### src/rtl/seg_scan_decoder.sv
// seg_scan_decoder: decodes a 6-digit multiplexed 7-segment bus back to nibbles.
// Optional feature macro: SEG_DECODE_DP_EN (decimal point capture and output).
module seg_scan_decoder #(
  parameter int SETTLE_CYC    = 4,
  parameter int STABLE_FRAMES = 2,
  parameter int TIMEOUT_CYC   = 2_000_000
) (
  input  logic        clk,
  input  logic        rst,
  input  logic [5:0]  seg_sel_n,
  input  logic [7:0]  seg_data,
  output logic [23:0] dout,
  output logic [5:0]  dout_mask,
  output logic [5:0]  dout_point_n,
  output logic        dout_vld,
  output logic        pat_err,
  output logic        stall
);

  localparam int SW = (SETTLE_CYC > 1) ? $clog2(SETTLE_CYC) : 1;
  localparam int MW = $clog2(STABLE_FRAMES + 1);
  localparam int IW = $clog2(TIMEOUT_CYC + 1);
  localparam logic [SW-1:0] S_LAST = SW'(SETTLE_CYC - 1);
  localparam logic [MW-1:0] M_FULL = MW'(STABLE_FRAMES);
  localparam logic [IW-1:0] I_MAX  = IW'(TIMEOUT_CYC);

  // {bad, lit, nibble}
  function automatic logic [5:0] seg_dec(input logic [6:0] p);
    logic [5:0] r;
    case (p)
      7'h40:   r = 6'h10;
      7'h79:   r = 6'h11;
      7'h24:   r = 6'h12;
      7'h30:   r = 6'h13;
      7'h19:   r = 6'h14;
      7'h12:   r = 6'h15;
      7'h02:   r = 6'h16;
      7'h78:   r = 6'h17;
      7'h00:   r = 6'h18;
      7'h10:   r = 6'h19;
      7'h08:   r = 6'h1A;
      7'h03:   r = 6'h1B;
      7'h46:   r = 6'h1C;
      7'h21:   r = 6'h1D;
      7'h06:   r = 6'h1E;
      7'h0E:   r = 6'h1F;
      7'h7F:   r = 6'h00;
      default: r = 6'h20;
    endcase
    return r;
  endfunction

  logic [5:0]    sel_q, sel_p_q;
  logic [6:0]    seg_q;
  logic          dp_in;
  logic [SW-1:0] settle_q, settle_d;
  logic          done_q, done_d;
  logic [5:0]    seen_q, seen_d;
  logic [23:0]   nib_q, nib_d;
  logic [5:0]    msk_q, msk_d;
  logic [5:0]    dpf_q, dpf_d;
  logic          err_q, err_d;
  logic [35:0]   prev_q, prev_d;
  logic [MW-1:0] match_q, match_d;
  logic          pub_q, pub_d;
  logic [23:0]   dout_q, dout_d;
  logic [5:0]    mask_q, mask_d;
  logic [5:0]    pt_q, pt_d;
  logic          vld_q, vld_d;
  logic          perr_q, perr_d;
  logic [IW-1:0] idle_q, idle_d;
  logic          stall_q, stall_d;

  logic [5:0]    sel_lo;
  logic          valid, chg, smp, fdone, ferr;
  logic [SW-1:0] cnt_e;
  logic [2:0]    idx;
  logic [5:0]    dec;
  logic [35:0]   frm;

`ifdef SEG_DECODE_DP_EN
  logic dpi_q;
  // Capture the raw decimal point alongside the segments
  always_ff @(posedge clk) begin
    if (rst) dpi_q <= 1'b1;
    else     dpi_q <= seg_data[7];
  end
  assign dp_in = dpi_q;
`else
  logic unused_dp;
  assign unused_dp = seg_data[7];
  assign dp_in     = 1'b1;
`endif

  // Qualify select, settle, sample and assemble frames
  always_comb begin
    sel_lo  = ~sel_q;
    valid   = (sel_lo != 6'd0) && ((sel_lo & (sel_lo - 6'd1)) == 6'd0);
    chg     = sel_q != sel_p_q;
    cnt_e   = chg ? '0 : settle_q;
    smp     = valid && !done_q && (cnt_e == S_LAST);
    settle_d = '0;
    if (valid) settle_d = (cnt_e == S_LAST) ? cnt_e : cnt_e + SW'(1);
    done_d  = smp | (done_q & valid & ~chg);

    idx = 3'd0;
    for (int i = 0; i < 6; i++)
      if (sel_lo[i]) idx = 3'(i);
    dec = seg_dec(seg_q);

    nib_d  = nib_q;
    msk_d  = msk_q;
    dpf_d  = dpf_q;
    seen_d = seen_q;
    err_d  = err_q;
    if (smp) begin
      nib_d[4*int'(idx) +: 4] = dec[3:0];
      msk_d[idx] = dec[4];
      dpf_d[idx] = dp_in;
      seen_d     = seen_q | sel_lo;
      err_d      = err_q | dec[5];
    end
    fdone = smp && (seen_d == 6'h3F);
    ferr  = err_d;
    frm   = {nib_d, msk_d, dpf_d};
    if (fdone) begin
      seen_d = 6'd0;
      err_d  = 1'b0;
    end
  end

  // Stability tracking, publish and error pulse
  always_comb begin
    prev_d  = prev_q;
    match_d = match_q;
    pub_d   = pub_q;
    dout_d  = dout_q;
    mask_d  = mask_q;
    pt_d    = pt_q;
    vld_d   = 1'b0;
    perr_d  = 1'b0;
    if (fdone) begin
      if (ferr) begin
        perr_d  = 1'b1;
        match_d = '0;
      end else begin
        prev_d = frm;
        if (frm == prev_q)
          match_d = (match_q == M_FULL) ? match_q : match_q + MW'(1);
        else
          match_d = MW'(1);
        if (match_d == M_FULL &&
            (!pub_q || frm != {dout_q, mask_q, pt_q})) begin
          dout_d = nib_d;
          mask_d = msk_d;
          pt_d   = dpf_d;
          vld_d  = 1'b1;
          pub_d  = 1'b1;
        end
      end
    end
  end

  // Idle watchdog: stall after TIMEOUT_CYC cycles without a sample
  always_comb begin
    idle_d  = idle_q;
    stall_d = stall_q;
    if (smp) begin
      idle_d  = '0;
      stall_d = 1'b0;
    end else if (idle_q != I_MAX) begin
      idle_d = idle_q + IW'(1);
      if (idle_d == I_MAX) stall_d = 1'b1;
    end
  end

  // State registers
  always_ff @(posedge clk) begin
    if (rst) begin
      sel_q    <= 6'h3F;
      sel_p_q  <= 6'h3F;
      seg_q    <= 7'h7F;
      settle_q <= '0;
      done_q   <= 1'b0;
      seen_q   <= 6'd0;
      nib_q    <= 24'd0;
      msk_q    <= 6'd0;
      dpf_q    <= 6'h3F;
      err_q    <= 1'b0;
      prev_q   <= '0;
      match_q  <= '0;
      pub_q    <= 1'b0;
      dout_q   <= 24'd0;
      mask_q   <= 6'd0;
      pt_q     <= 6'h3F;
      vld_q    <= 1'b0;
      perr_q   <= 1'b0;
      idle_q   <= '0;
      stall_q  <= 1'b0;
    end else begin
      sel_q    <= seg_sel_n;
      sel_p_q  <= sel_q;
      seg_q    <= seg_data[6:0];
      settle_q <= settle_d;
      done_q   <= done_d;
      seen_q   <= seen_d;
      nib_q    <= nib_d;
      msk_q    <= msk_d;
      dpf_q    <= dpf_d;
      err_q    <= err_d;
      prev_q   <= prev_d;
      match_q  <= match_d;
      pub_q    <= pub_d;
      dout_q   <= dout_d;
      mask_q   <= mask_d;
      pt_q     <= pt_d;
      vld_q    <= vld_d;
      perr_q   <= perr_d;
      idle_q   <= idle_d;
      stall_q  <= stall_d;
    end
  end

  assign dout         = dout_q;
  assign dout_mask    = mask_q;
  assign dout_point_n = pt_q;
  assign dout_vld     = vld_q;
  assign pat_err      = perr_q;
  assign stall        = stall_q;

endmodule
### config.mk
export PLATFORM = asap7
export DESIGN_NAME = seg_scan_decoder
export DESIGN_NICKNAME = d
export VERILOG_FILES = /design/src/rtl/seg_scan_decoder.sv
export SDC_FILE = /design/constraint.sdc
export NUM_CORES = 1
export LEC_CHECK = 0
export BUFFER_PORTS_ARGS = -buffer_cell BUFx3_ASAP7_75t_R
export CAP_MARGIN = 25
export CORE_MARGIN = 1
export CORE_UTILIZATION = 25
export CORNER = BC
export DETAILED_ROUTE_END_ITERATION = 8
export HOLD_SLACK_MARGIN = 5.0
export SLEW_MARGIN = 10
export SYNTH_ARGS = -nofsm -noshare
export SYNTH_HDL_FRONTEND = slang
export SYNTH_SLANG_ARGS = --single-unit
### constraint.sdc
# times in ps, capacitances in fF
create_clock -name clk -period 585 [get_ports clk]
set_clock_uncertainty 15 [all_clocks]
set_input_delay 29.25 -clock clk [delete_from_list [all_inputs] [get_ports clk]]
set_output_delay 29.25 -clock clk [all_outputs]
set_load 0.5 [all_outputs]
==> impl_metrics.toml, run 1 <==
[status]
outcome = "finished clean"

[routing]
route.vias.total = 9887
first_iter_violations = 261
wirelength_um = 3260
wl_m4_um = 283
wl_per_cell_um = 2.49
m2_length_um = 1400
viasPerCell = 7.55
first_pass_iters = 4
highest_layer = "M5"
route.detailed.drc = 0
drtAntennaViolNets = 0
wl_m3_um = 1540

[sta]
slew-limit-headroom = 0.599
fmax_mhz = 1920
fin_crit_ps = 522
setup_viol = 0
slew_viol_final = 0
finalSetupTns_ps = 0
layout_worst_path_cycle_share = 0.892
finalHoldViolCount = 0
hold_ws_ps = 11.8
worst_slew_pin_slew_ps = 128
rsz0062_at_grt = "false"

[cts]
cts_root_buffer = "BUFx8"
clock_latency_ps = 66
clock_path_buffers = 2
h-tree-depth = 4
cts_tree = "done"
path_clk_slew_ps = 13
tritoncts.num_buffers = 17
cts_resized = 0
clock_sinks = 164

[grt]
grt.overflow.total = 0
grt_pass1_wl_um = 4870
grt_pass1_vias = 8649
grt_start_max_net_pins = 70
grt.total_usage = 0.0610

[cells_and_area]
drive_gt1_frac = 0.343
final_common_cell = "DFFHQNx1"
syn_to_final_growth_pct = 13.4
insertedDiodeCount = 0
instances_no_fill = 1310
fin_nets = 1143
layout_common_cells = "DFFHQNx1 (164), INVx1 (112), AND3x1 (109)"

[worst_setup_path]
criticalPathCategory = "reg2reg"
arrival_ps = 555
required_ps = 619
start_kind = "register"
path_buf_inv = 2
cpMostUsedCell = "OR5x1"
cp_cell_sequence = "INVx1, AND4x1, OAI21x1, AOI211x1, AND3x1, OR3x1, OR5x1, OR5x1, OR4x1, AO211x2, BUFx6f, NAND3x1, OA21x2"
slowest_stage = "AOI211x1"
max_stage_delay_ps = 76
crit_family = "simple AND/OR/NAND/NOR gates"
worstSetupEndpointType = "register"
path_max_fanout = 30

[power]
power_frac_clock = 0.552
p_sw_w = 0.000238
vdd_drop_max_uv = 3100
power_leakage_nw = 107
p_comb_frac = 0.042
power_frac_seq = 0.406
switching_share = 0.223
power_density_mw_per_mm2 = 6990
p_int_w = 0.000828

[synth]
syn_nets = 1066
ys_types = 45
ys_ff_latch = 164
syn-cell-area_um2 = 134
ys.flop_type = "DFFHQNx1"
avgSynthCellArea_um2 = 0.128
ys_warn_count = 1
ys_seq_area_frac = 0.356
postSynthCellCount = 1050
synthArstFlopShare = 0

[place]
port_buffers = 53
post-place-cells = 1225
hpwl_um = 2310
gp_congestion = 0.586

[min_path]
min-delay-path-class = "in2reg"

[floorplanning]
ioPinCount = 55
fp-row-count = 85
fp.coreArea_um2 = 530
die_x_um = 25.2
die_h_um = 25.2
start_util = 0.253
dieArea_um2 = 634

[run]
maxCapViolCount = 0
sequential cells by signal, summed over array words and instances (netlist names):
register and cells:
done_q 1, dout 24, dout_mask 6, dout_point_n 6, dout_vld 1, dpf_q 6, err_q 1, idle_q 21
match_q 2, msk_q 6, nib_q 24, pat_err 1, prev_q 36, pub_q 1, seen_q 6, seg_q 7
sel_p_q 6, sel_q 6, settle_q 2, stall 1
kinds of logic after synthesis:
family / count (synthesis) / synth area share
AND/OR/NAND/NOR: 454 / 0.329
XOR/XNOR: 54 / 0.0646
AO/OA/AOI/OAI: 203 / 0.174
flip-flops: 164 / 0.356
buffers and inverters: 175 / 0.0762
cells in the mapped netlist (20+ instances only):
cell      number  share of area
DFFHQNx1     164           0.36
INVx1        113          0.037
AND3x1       109          0.071
NAND2x1       95          0.062
AO21x1        48          0.031
OA211x2       47          0.041
XNOR2x2       44          0.052
OR3x1         43          0.028
BUFx2         42          0.023
AND2x2        37          0.024
OR2x2         32          0.021
AO21x2        31          0.024
AND4x1        26          0.020
NOR2x1        26          0.017
OR5x1         22          0.019
OA21x2        20          0.015
worst min-delay path, cell delays in order:
cell and delay, ps:
BUFx2 10, BUFx2 12, BUFx3 11, BUFx2 11
OR2x2 14, BUFx2 12
cell type report:
type                       count  area [um^2]
sequential                   164         47.8
clock inverter                 8         1.05
inverter                     115         5.07
fill                        2275          378
timing repair buffer         118         9.67
clock buffer                  24         7.48
multi-input combinational    711         76.4
tap                          170         4.96
routing by layer:
metal | vias to the layer above | GRT usage
M1 | 3819 | -
M2 | 5470 | 0.153
M3 | 545 | 0.117
M4 | 53 | 0.0172
M5 | 0 | 0.00952
M6 | 0 | 0
M7 | - | 0
power by group through the flow:
stage	registers (W)	clock network [W]	logic (W)
global placement	0.000446	0	0.0000365
global route	0.000433	0.000606	0.0000465
CTS	0.000433	0.000592	0.0000443
floorplan	0.000442	0	0.0000356
finish	0.000433	0.000589	0.0000445
detailed placement	0.000446	0	0.0000367
per-stage QoR:
| step | area, um^2 | total power, W | setup WS [ps] | utilization |
|---|---|---|---|---|
| after CTS | 152 | 0.00107 | 75.5 | 0.287 |
| after floorplan | 134 | 0.000477 | 155 | - |
| final | 152 | 0.00107 | 63.3 | 0.287 |
| after global routing | 152 | 0.00108 | 56.2 | 0.287 |
| after global placement | 140 | 0.000482 | 74.0 | 0.264 |
| after detailed placement | 140 | 0.000483 | 72.9 | 0.264 |
path summary, 6_finish.rpt:
check                           slack, ps         endpoint  depth (start not counted)         from
worst min register to register         21       sel_p_q[2]                          1     sel_q[2]
worst min-delay path                   12         seg_q[5]                          6  seg_data[5]
worst max-delay path                   63  dout_point_n[3]                         13     sel_q[3]
worst max register to register         63  dout_point_n[3]                         13     sel_q[3]
what timing repair did:
action                     in CTS  in global routing
setup endpoints to repair       0                  0
setup buffers                   0                  0
hold buffers                   53                  0
hold endpoints to repair       25                  0
Note: power is estimated with default switching activity, not from simulation.
==> run 2: changes to the inputs <==
--- a/config.mk
+++ b/config.mk
@@ -8,10 +8,11 @@
 export BUFFER_PORTS_ARGS = -buffer_cell BUFx3_ASAP7_75t_R
 export CAP_MARGIN = 25
 export CORE_MARGIN = 1
-export CORE_UTILIZATION = 25
+export CORE_UTILIZATION = 62
 export CORNER = BC
 export DETAILED_ROUTE_END_ITERATION = 8
 export HOLD_SLACK_MARGIN = 5.0
+export PLACE_DENSITY = 0.83
 export SLEW_MARGIN = 10
 export SYNTH_ARGS = -nofsm -noshare
 export SYNTH_HDL_FRONTEND = slang
==> run 2 against run 1 <==
Against the previous run:
- register-to-register slack worse by 12 ps
- non-clock buffer count shrank 6
- flip-flop and latch count unchanged
- wire length decreased by 10%
- critical path type unchanged
- fmax decreased by 2.2%
- core utilization is 41 points higher
- sequential share of layout area up 0.67 points
- cell area down 2.1%
- combinational power decreased by 4.7%
- cell count decreased by 5.2%
- global-route usage up 6.3 points
- total power decreased by 13%
- largest cell class unchanged
==> impl_metrics.toml, run 2 (synthesis results as in run 1) <==
[floorplanning]
die_x_um = 16.7
die_h_um = 16.7
dieArea_um2 = 280
fp.coreArea_um2 = 214
start_util = 0.628
fp-row-count = 54
ioPinCount = 55

[min_path]
worstHoldPathCells = 3
min-delay-path-class = "in2reg"
worstHoldEndpoint = "settle_q[0]"
min-delay-start = "rst"

[cells_and_area]
top_register = "prev_q"
nFillCells = 1027
ff_latch_area_um2 = 47.8
multiInputGateArea_um2 = 76.4
syn_to_final_growth_pct = 11.0
largest_reg_flops = 36
layout_common_cells = "DFFHQNx1 (164), INVx1 (112), AND3x1 (109)"
insertedDiodeCount = 0
final_common_cell = "DFFHQNx1"
drive_gt1_frac = 0.340
finish.utilization = 0.697
fin_nets = 1137

[cts]
cts_resized = 0
path_clk_slew_ps = 15
clock_path_buffers = 2
cts_tree = "done"
tritoncts.num_buffers = 17
clock_latency_ps = 66
post-cts-setup-buffers = 0
cts_root_buffer = "BUFx4"
clock_sinks = 164
h-tree-depth = 4

[sta]
fmax_mhz = 1870
finalSetupTns_ps = 0
fin_crit_ps = 533
worst_slew_pin_slew_ps = 172
setup_viol = 0
layout_worst_path_cycle_share = 0.912
slew_viol_final = 0
slew-limit-headroom = 0.464
finalWorstSetupSlack_ps = 51.6
hold_ws_ps = 8.08
finalHoldViolCount = 0
rsz0062_at_grt = "false"

[place]
preCtsSetupSlack_ps = 64.2
hpwl_um = 2000
port_buffers = 53
gp_congestion = 0.600

[routing]
first_iter_violations = 199
wl_m4_um = 338
wl_per_cell_um = 2.36
drtAntennaViolNets = 0
m2_length_um = 1040
first_pass_iters = 4
wl_m3_um = 1500
route.vias.total = 9919
route.detailed.drc = 0
wirelength_um = 2940
viasPerCell = 7.99

[worst_setup_path]
required_ps = 625
rr_endpoint = "dout_mask[2]"
slowest_stage = "DFFHQNx1"
criticalPathCategory = "reg2reg"
reg2reg_slack_ps = 52
max_stage_delay_ps = 83
r2r-start = "sel_q[2]"
path_max_fanout = 30
arrival_ps = 574
cp_cell_sequence = "XNOR2x2, NAND2x1, OR4x2, OR4x1, NAND2x1, XNOR2x2, AOI211x1, AND5x1, AND3x1, AND3x4, AND5x2, AO21x2"
start_kind = "register"
worstSetupEndpointType = "register"
startpoint = "sel_q[2]"
ff2ff_path_depth = 12

[status]
outcome = "finished clean"

[grt]
grt_pass1_wl_um = 4490
grt.overflow.total = 0
grt.total_usage = 0.124
grt_pass1_vias = 8946
grt_start_max_net_pins = 55

[power]
vdd_drop_max_uv = 2760
power_density_mw_per_mm2 = 6190
power_leakage_nw = 104
p_total_w = 0.000924

[run]
maxCapViolCount = 0
-- run 2: cell count changes in the layout (fill, tap and decap cells not counted), moves of 3 or more --
cell,change
BUFx10,+16
BUFx3,-6
INVx8,+3
BUFx16f,-16
CKINVDCx8,+4
-- run 2: repair_timing --
item,in CTS,in global routing
hold buffers,53,0
endpoints found under the setup margin,0,0
hold endpoints to repair,33,0
-- run 2: layer usage --
layer  part of all wire  global-route usage  vias up
M2                 0.36               0.282     5339
M6                    0                   0        0
M1                    -                   -     3806
M5                0.018              0.0221        2
M4                 0.12              0.0343       77
M3                 0.51               0.262      695
M7                    0                   0        -
-- run 2: worst max-delay path by stage --
stage | endpoint | slack, ps
floorplan | dout[1] | 155
global placement | dout_point_n[3] | 67
detailed placement | dout[12] | 64
CTS | dout[12] | 64
global route | dout_point_n[3] | 46
finish | dout_mask[2] | 52
-- run 2: area by class of cell --
class	count	area share
inverters	115	0.0340
well taps	108	0.0211
multi-input cells	711	0.512
clock buffers	19	0.0284
clock inverters	13	0.0230
flip-flops and latches	164	0.320
repair buffers	112	0.0613
-- run 2: power breakdown --
group,internal (W),switching (W),total [W],leakage [nW]
Clock,0.000233,0.000216,0.000449,5.77
Combinational,0.0000192,0.0000231,0.0000424,72.7
Sequential,0.000424,0.00000803,0.000432,26.0
-- run 2: stage by stage --
stage          area [um^2]  std cells
6_report               149       1242
3_3_place_gp           138       1157
3_5_place_dp           138       1157
2_1_floorplan          134       1050
4_1_cts                149       1242
5_1_grt                149       1242
-- run 2: critical path, delay by kind of cell, from the launching register on --
kind | cells | cell delay, ps
AND/OR/NAND/NOR | 8 | 308
flip-flops | 1 | 83
XOR/XNOR | 2 | 67
AO/OA/AOI/OAI | 2 | 33
==> run 3: changes to the inputs <==
--- a/config.mk
+++ b/config.mk
@@ -13,6 +13,7 @@
 export DETAILED_ROUTE_END_ITERATION = 8
 export HOLD_SLACK_MARGIN = 5.0
 export PLACE_DENSITY = 0.83
+export REMOVE_ABC_BUFFERS = 1
 export SLEW_MARGIN = 10
 export SYNTH_ARGS = -nofsm -noshare
 export SYNTH_HDL_FRONTEND = slang
==> run 3 against run 2 <==
Against the previous run:
- critical path depth unchanged
- sequential share of layout area increased by 0.36 points
- sequential power about the same
- total power decreased by 7.8%
- clock-buffer cell count decreased by 1
- core utilization decreased by 0.78 points
- first-iteration DRC count increased by 63%
- worst hold slack improved by 1.9 ps
- die area unchanged
- flip-flop and latch count unchanged
- setup slack improved by 15 ps
- cell area decreased by 1.1%
- critical path type unchanged
==> impl_metrics.toml, run 3 (synthesis results as in run 1) <==
[routing]
viasPerCell = 7.94
first_pass_iters = 4
wl_per_cell_um = 2.27
first_iter_violations = 325
route.vias.total = 9883
drtAntennaViolNets = 0
wirelength_um = 2820
route.detailed.drc = 0

[floorplanning]
fp.coreArea_um2 = 214
dieArea_um2 = 280
start_util = 0.628
ioPinCount = 55
fp-row-count = 54
die_h_um = 16.7
die_x_um = 16.7

[cells_and_area]
layout_common_cells = "DFFHQNx1 (164), INVx1 (112), AND3x1 (109)"
top_register = "prev_q"
drive_gt1_frac = 0.341
insertedDiodeCount = 0
largest_reg_flops = 36
final_common_cell = "DFFHQNx1"
syn_to_final_growth_pct = 9.76
fin_nets = 1140
fin_area_um2 = 148
nFillCells = 1100

[cts]
tritoncts.num_buffers = 17
path_clk_slew_ps = 15
clock_sinks = 164
cts_root_buffer = "BUFx4"
clock_path_buffers = 2
clock_latency_ps = 64
cts_tree = "done"
h-tree-depth = 4

[place]
port_buffers = 53
placed_area_um2 = 138
preCtsSetupSlack_ps = 71.6
hpwl_um = 1930
gp_congestion = 0.625

[sta]
finalWorstSetupSlack_ps = 66.7
rsz0062_at_grt = "false"
slew-limit-headroom = 0.421
fmax_mhz = 1930
worst_slew_pin_slew_ps = 185
layout_worst_path_cycle_share = 0.886
setup_viol = 0
finalSetupTns_ps = 0
finalHoldViolCount = 0
slew_viol_final = 0
fin_crit_ps = 518

[worst_setup_path]
crit_family = "simple AND/OR/NAND/NOR gates"
r2r-start = "sel_q[0]"
ff2ff_path_depth = 12
path_buf_inv = 0
slowest_stage = "AND5x2"
start_kind = "register"
cp_cell_sequence = "XOR2x1, AO221x1, OR4x2, OR4x1, AND2x2, AO21x1, XNOR2x2, AND5x1, AND3x1, AND3x4, AND5x2, AO21x2"
required_ps = 624
path_max_fanout = 30
rr_endpoint = "dout[6]"
criticalPathCategory = "reg2reg"
worstSetupEndpointType = "register"
arrival_ps = 557
reg2reg_slack_ps = 67
max_stage_delay_ps = 64

[grt]
m3_usage = 0.245
grt-busiest-layer = "M2"
grt.overflow.total = 0
grt_pass1_wl_um = 4400
m4_usage = 0.0350
grt_pass1_vias = 8951
grt_start_max_net_pins = 55
grt.total_usage = 0.122
grt_use_m2 = 0.283

[status]
outcome = "finished clean"

[power]
vdd_drop_max_uv = 2340
power_density_mw_per_mm2 = 5770
power_leakage_nw = 103
p_total_w = 0.000852

[min_path]
min-delay-path-class = "in2reg"
min-delay-start = "seg_data[0]"
worstHoldPathCells = 6
worstHoldEndpoint = "seg_q[0]"

[run]
maxCapViolCount = 0
run 3: cell types whose count changed in the layout (fill, tap and decap cells not counted), sizes merged:
cell,before,now
BUF,131,133
CKINVDC,8,4
INV,120,125
run 3: cell type report:
cell class / count / area [um^2] / share of cell area
inverter: 115 / 5.07 / 0.0344
clock buffer: 18 / 3.48 / 0.0236
timing repair buffer: 115 / 9.40 / 0.0637
multi-input combinational: 711 / 76.4 / 0.518
tap: 108 / 3.15 / 0.0213
sequential: 164 / 47.8 / 0.324
clock inverter: 14 / 2.26 / 0.0153
run 3: tightest hold or removal path, cell delays in order:
cell	delay, ps
BUFx2	10
BUFx2	12
BUFx3	11
BUFx2	12
OR2x2	14
BUFx2	12
run 3: per-layer routing:
| layer | part of all wire | vias up | wire length (um) |
|---|---|---|---|
| M1 | - | 3812 | - |
| M3 | 0.49 | 679 | 1380 |
| M5 | 0.028 | 0 | 78 |
| M7 | 0 | - | 0 |
| M6 | 0 | 0 | 0 |
| M2 | 0.37 | 5313 | 1040 |
| M4 | 0.12 | 79 | 326 |
run 3: worst max-delay path by stage:
stage	from	endpoint	slack [ps]	depth (start not counted)
6_report	sel_q[0]	dout[6]	67	12
5_1_grt	sel_q[0]	dout[6]	59	12
4_1_cts	sel_q[0]	dout_mask[1]	74	12
3_5_place_dp	sel_q[0]	dout_mask[4]	72	12
3_3_place_gp	sel_q[0]	dout_mask[4]	76	12
2_1_floorplan	sel_q[2]	dout_point_n[0]	-13	12
run 3: repair_timing:
| action | CTS | global route |
|---|---|---|
| resized for setup | 0 | 0 |
| hold buffers | 53 | 0 |
| endpoints found under the hold margin | 30 | 0 |
| setup buffers | 0 | 0 |
run 3: metrics by stage:
stage               hold slack, ps  instances  utilization
finish                        10.0       1245        0.689
global route                  8.77       1245        0.689
global placement              21.7       1160        0.644
detailed placement            22.0       1160        0.644
CTS                           8.76       1245        0.689
floorplan                     9.51        990            -
run 3: power breakdown:
| part | switching, W | internal (W) | total (W) |
|---|---|---|---|
| sequential | 0.00000641 | 0.000425 | 0.000431 |
| clock | 0.000192 | 0.000184 | 0.000376 |
| combinational | 0.0000247 | 0.0000196 | 0.0000444 |
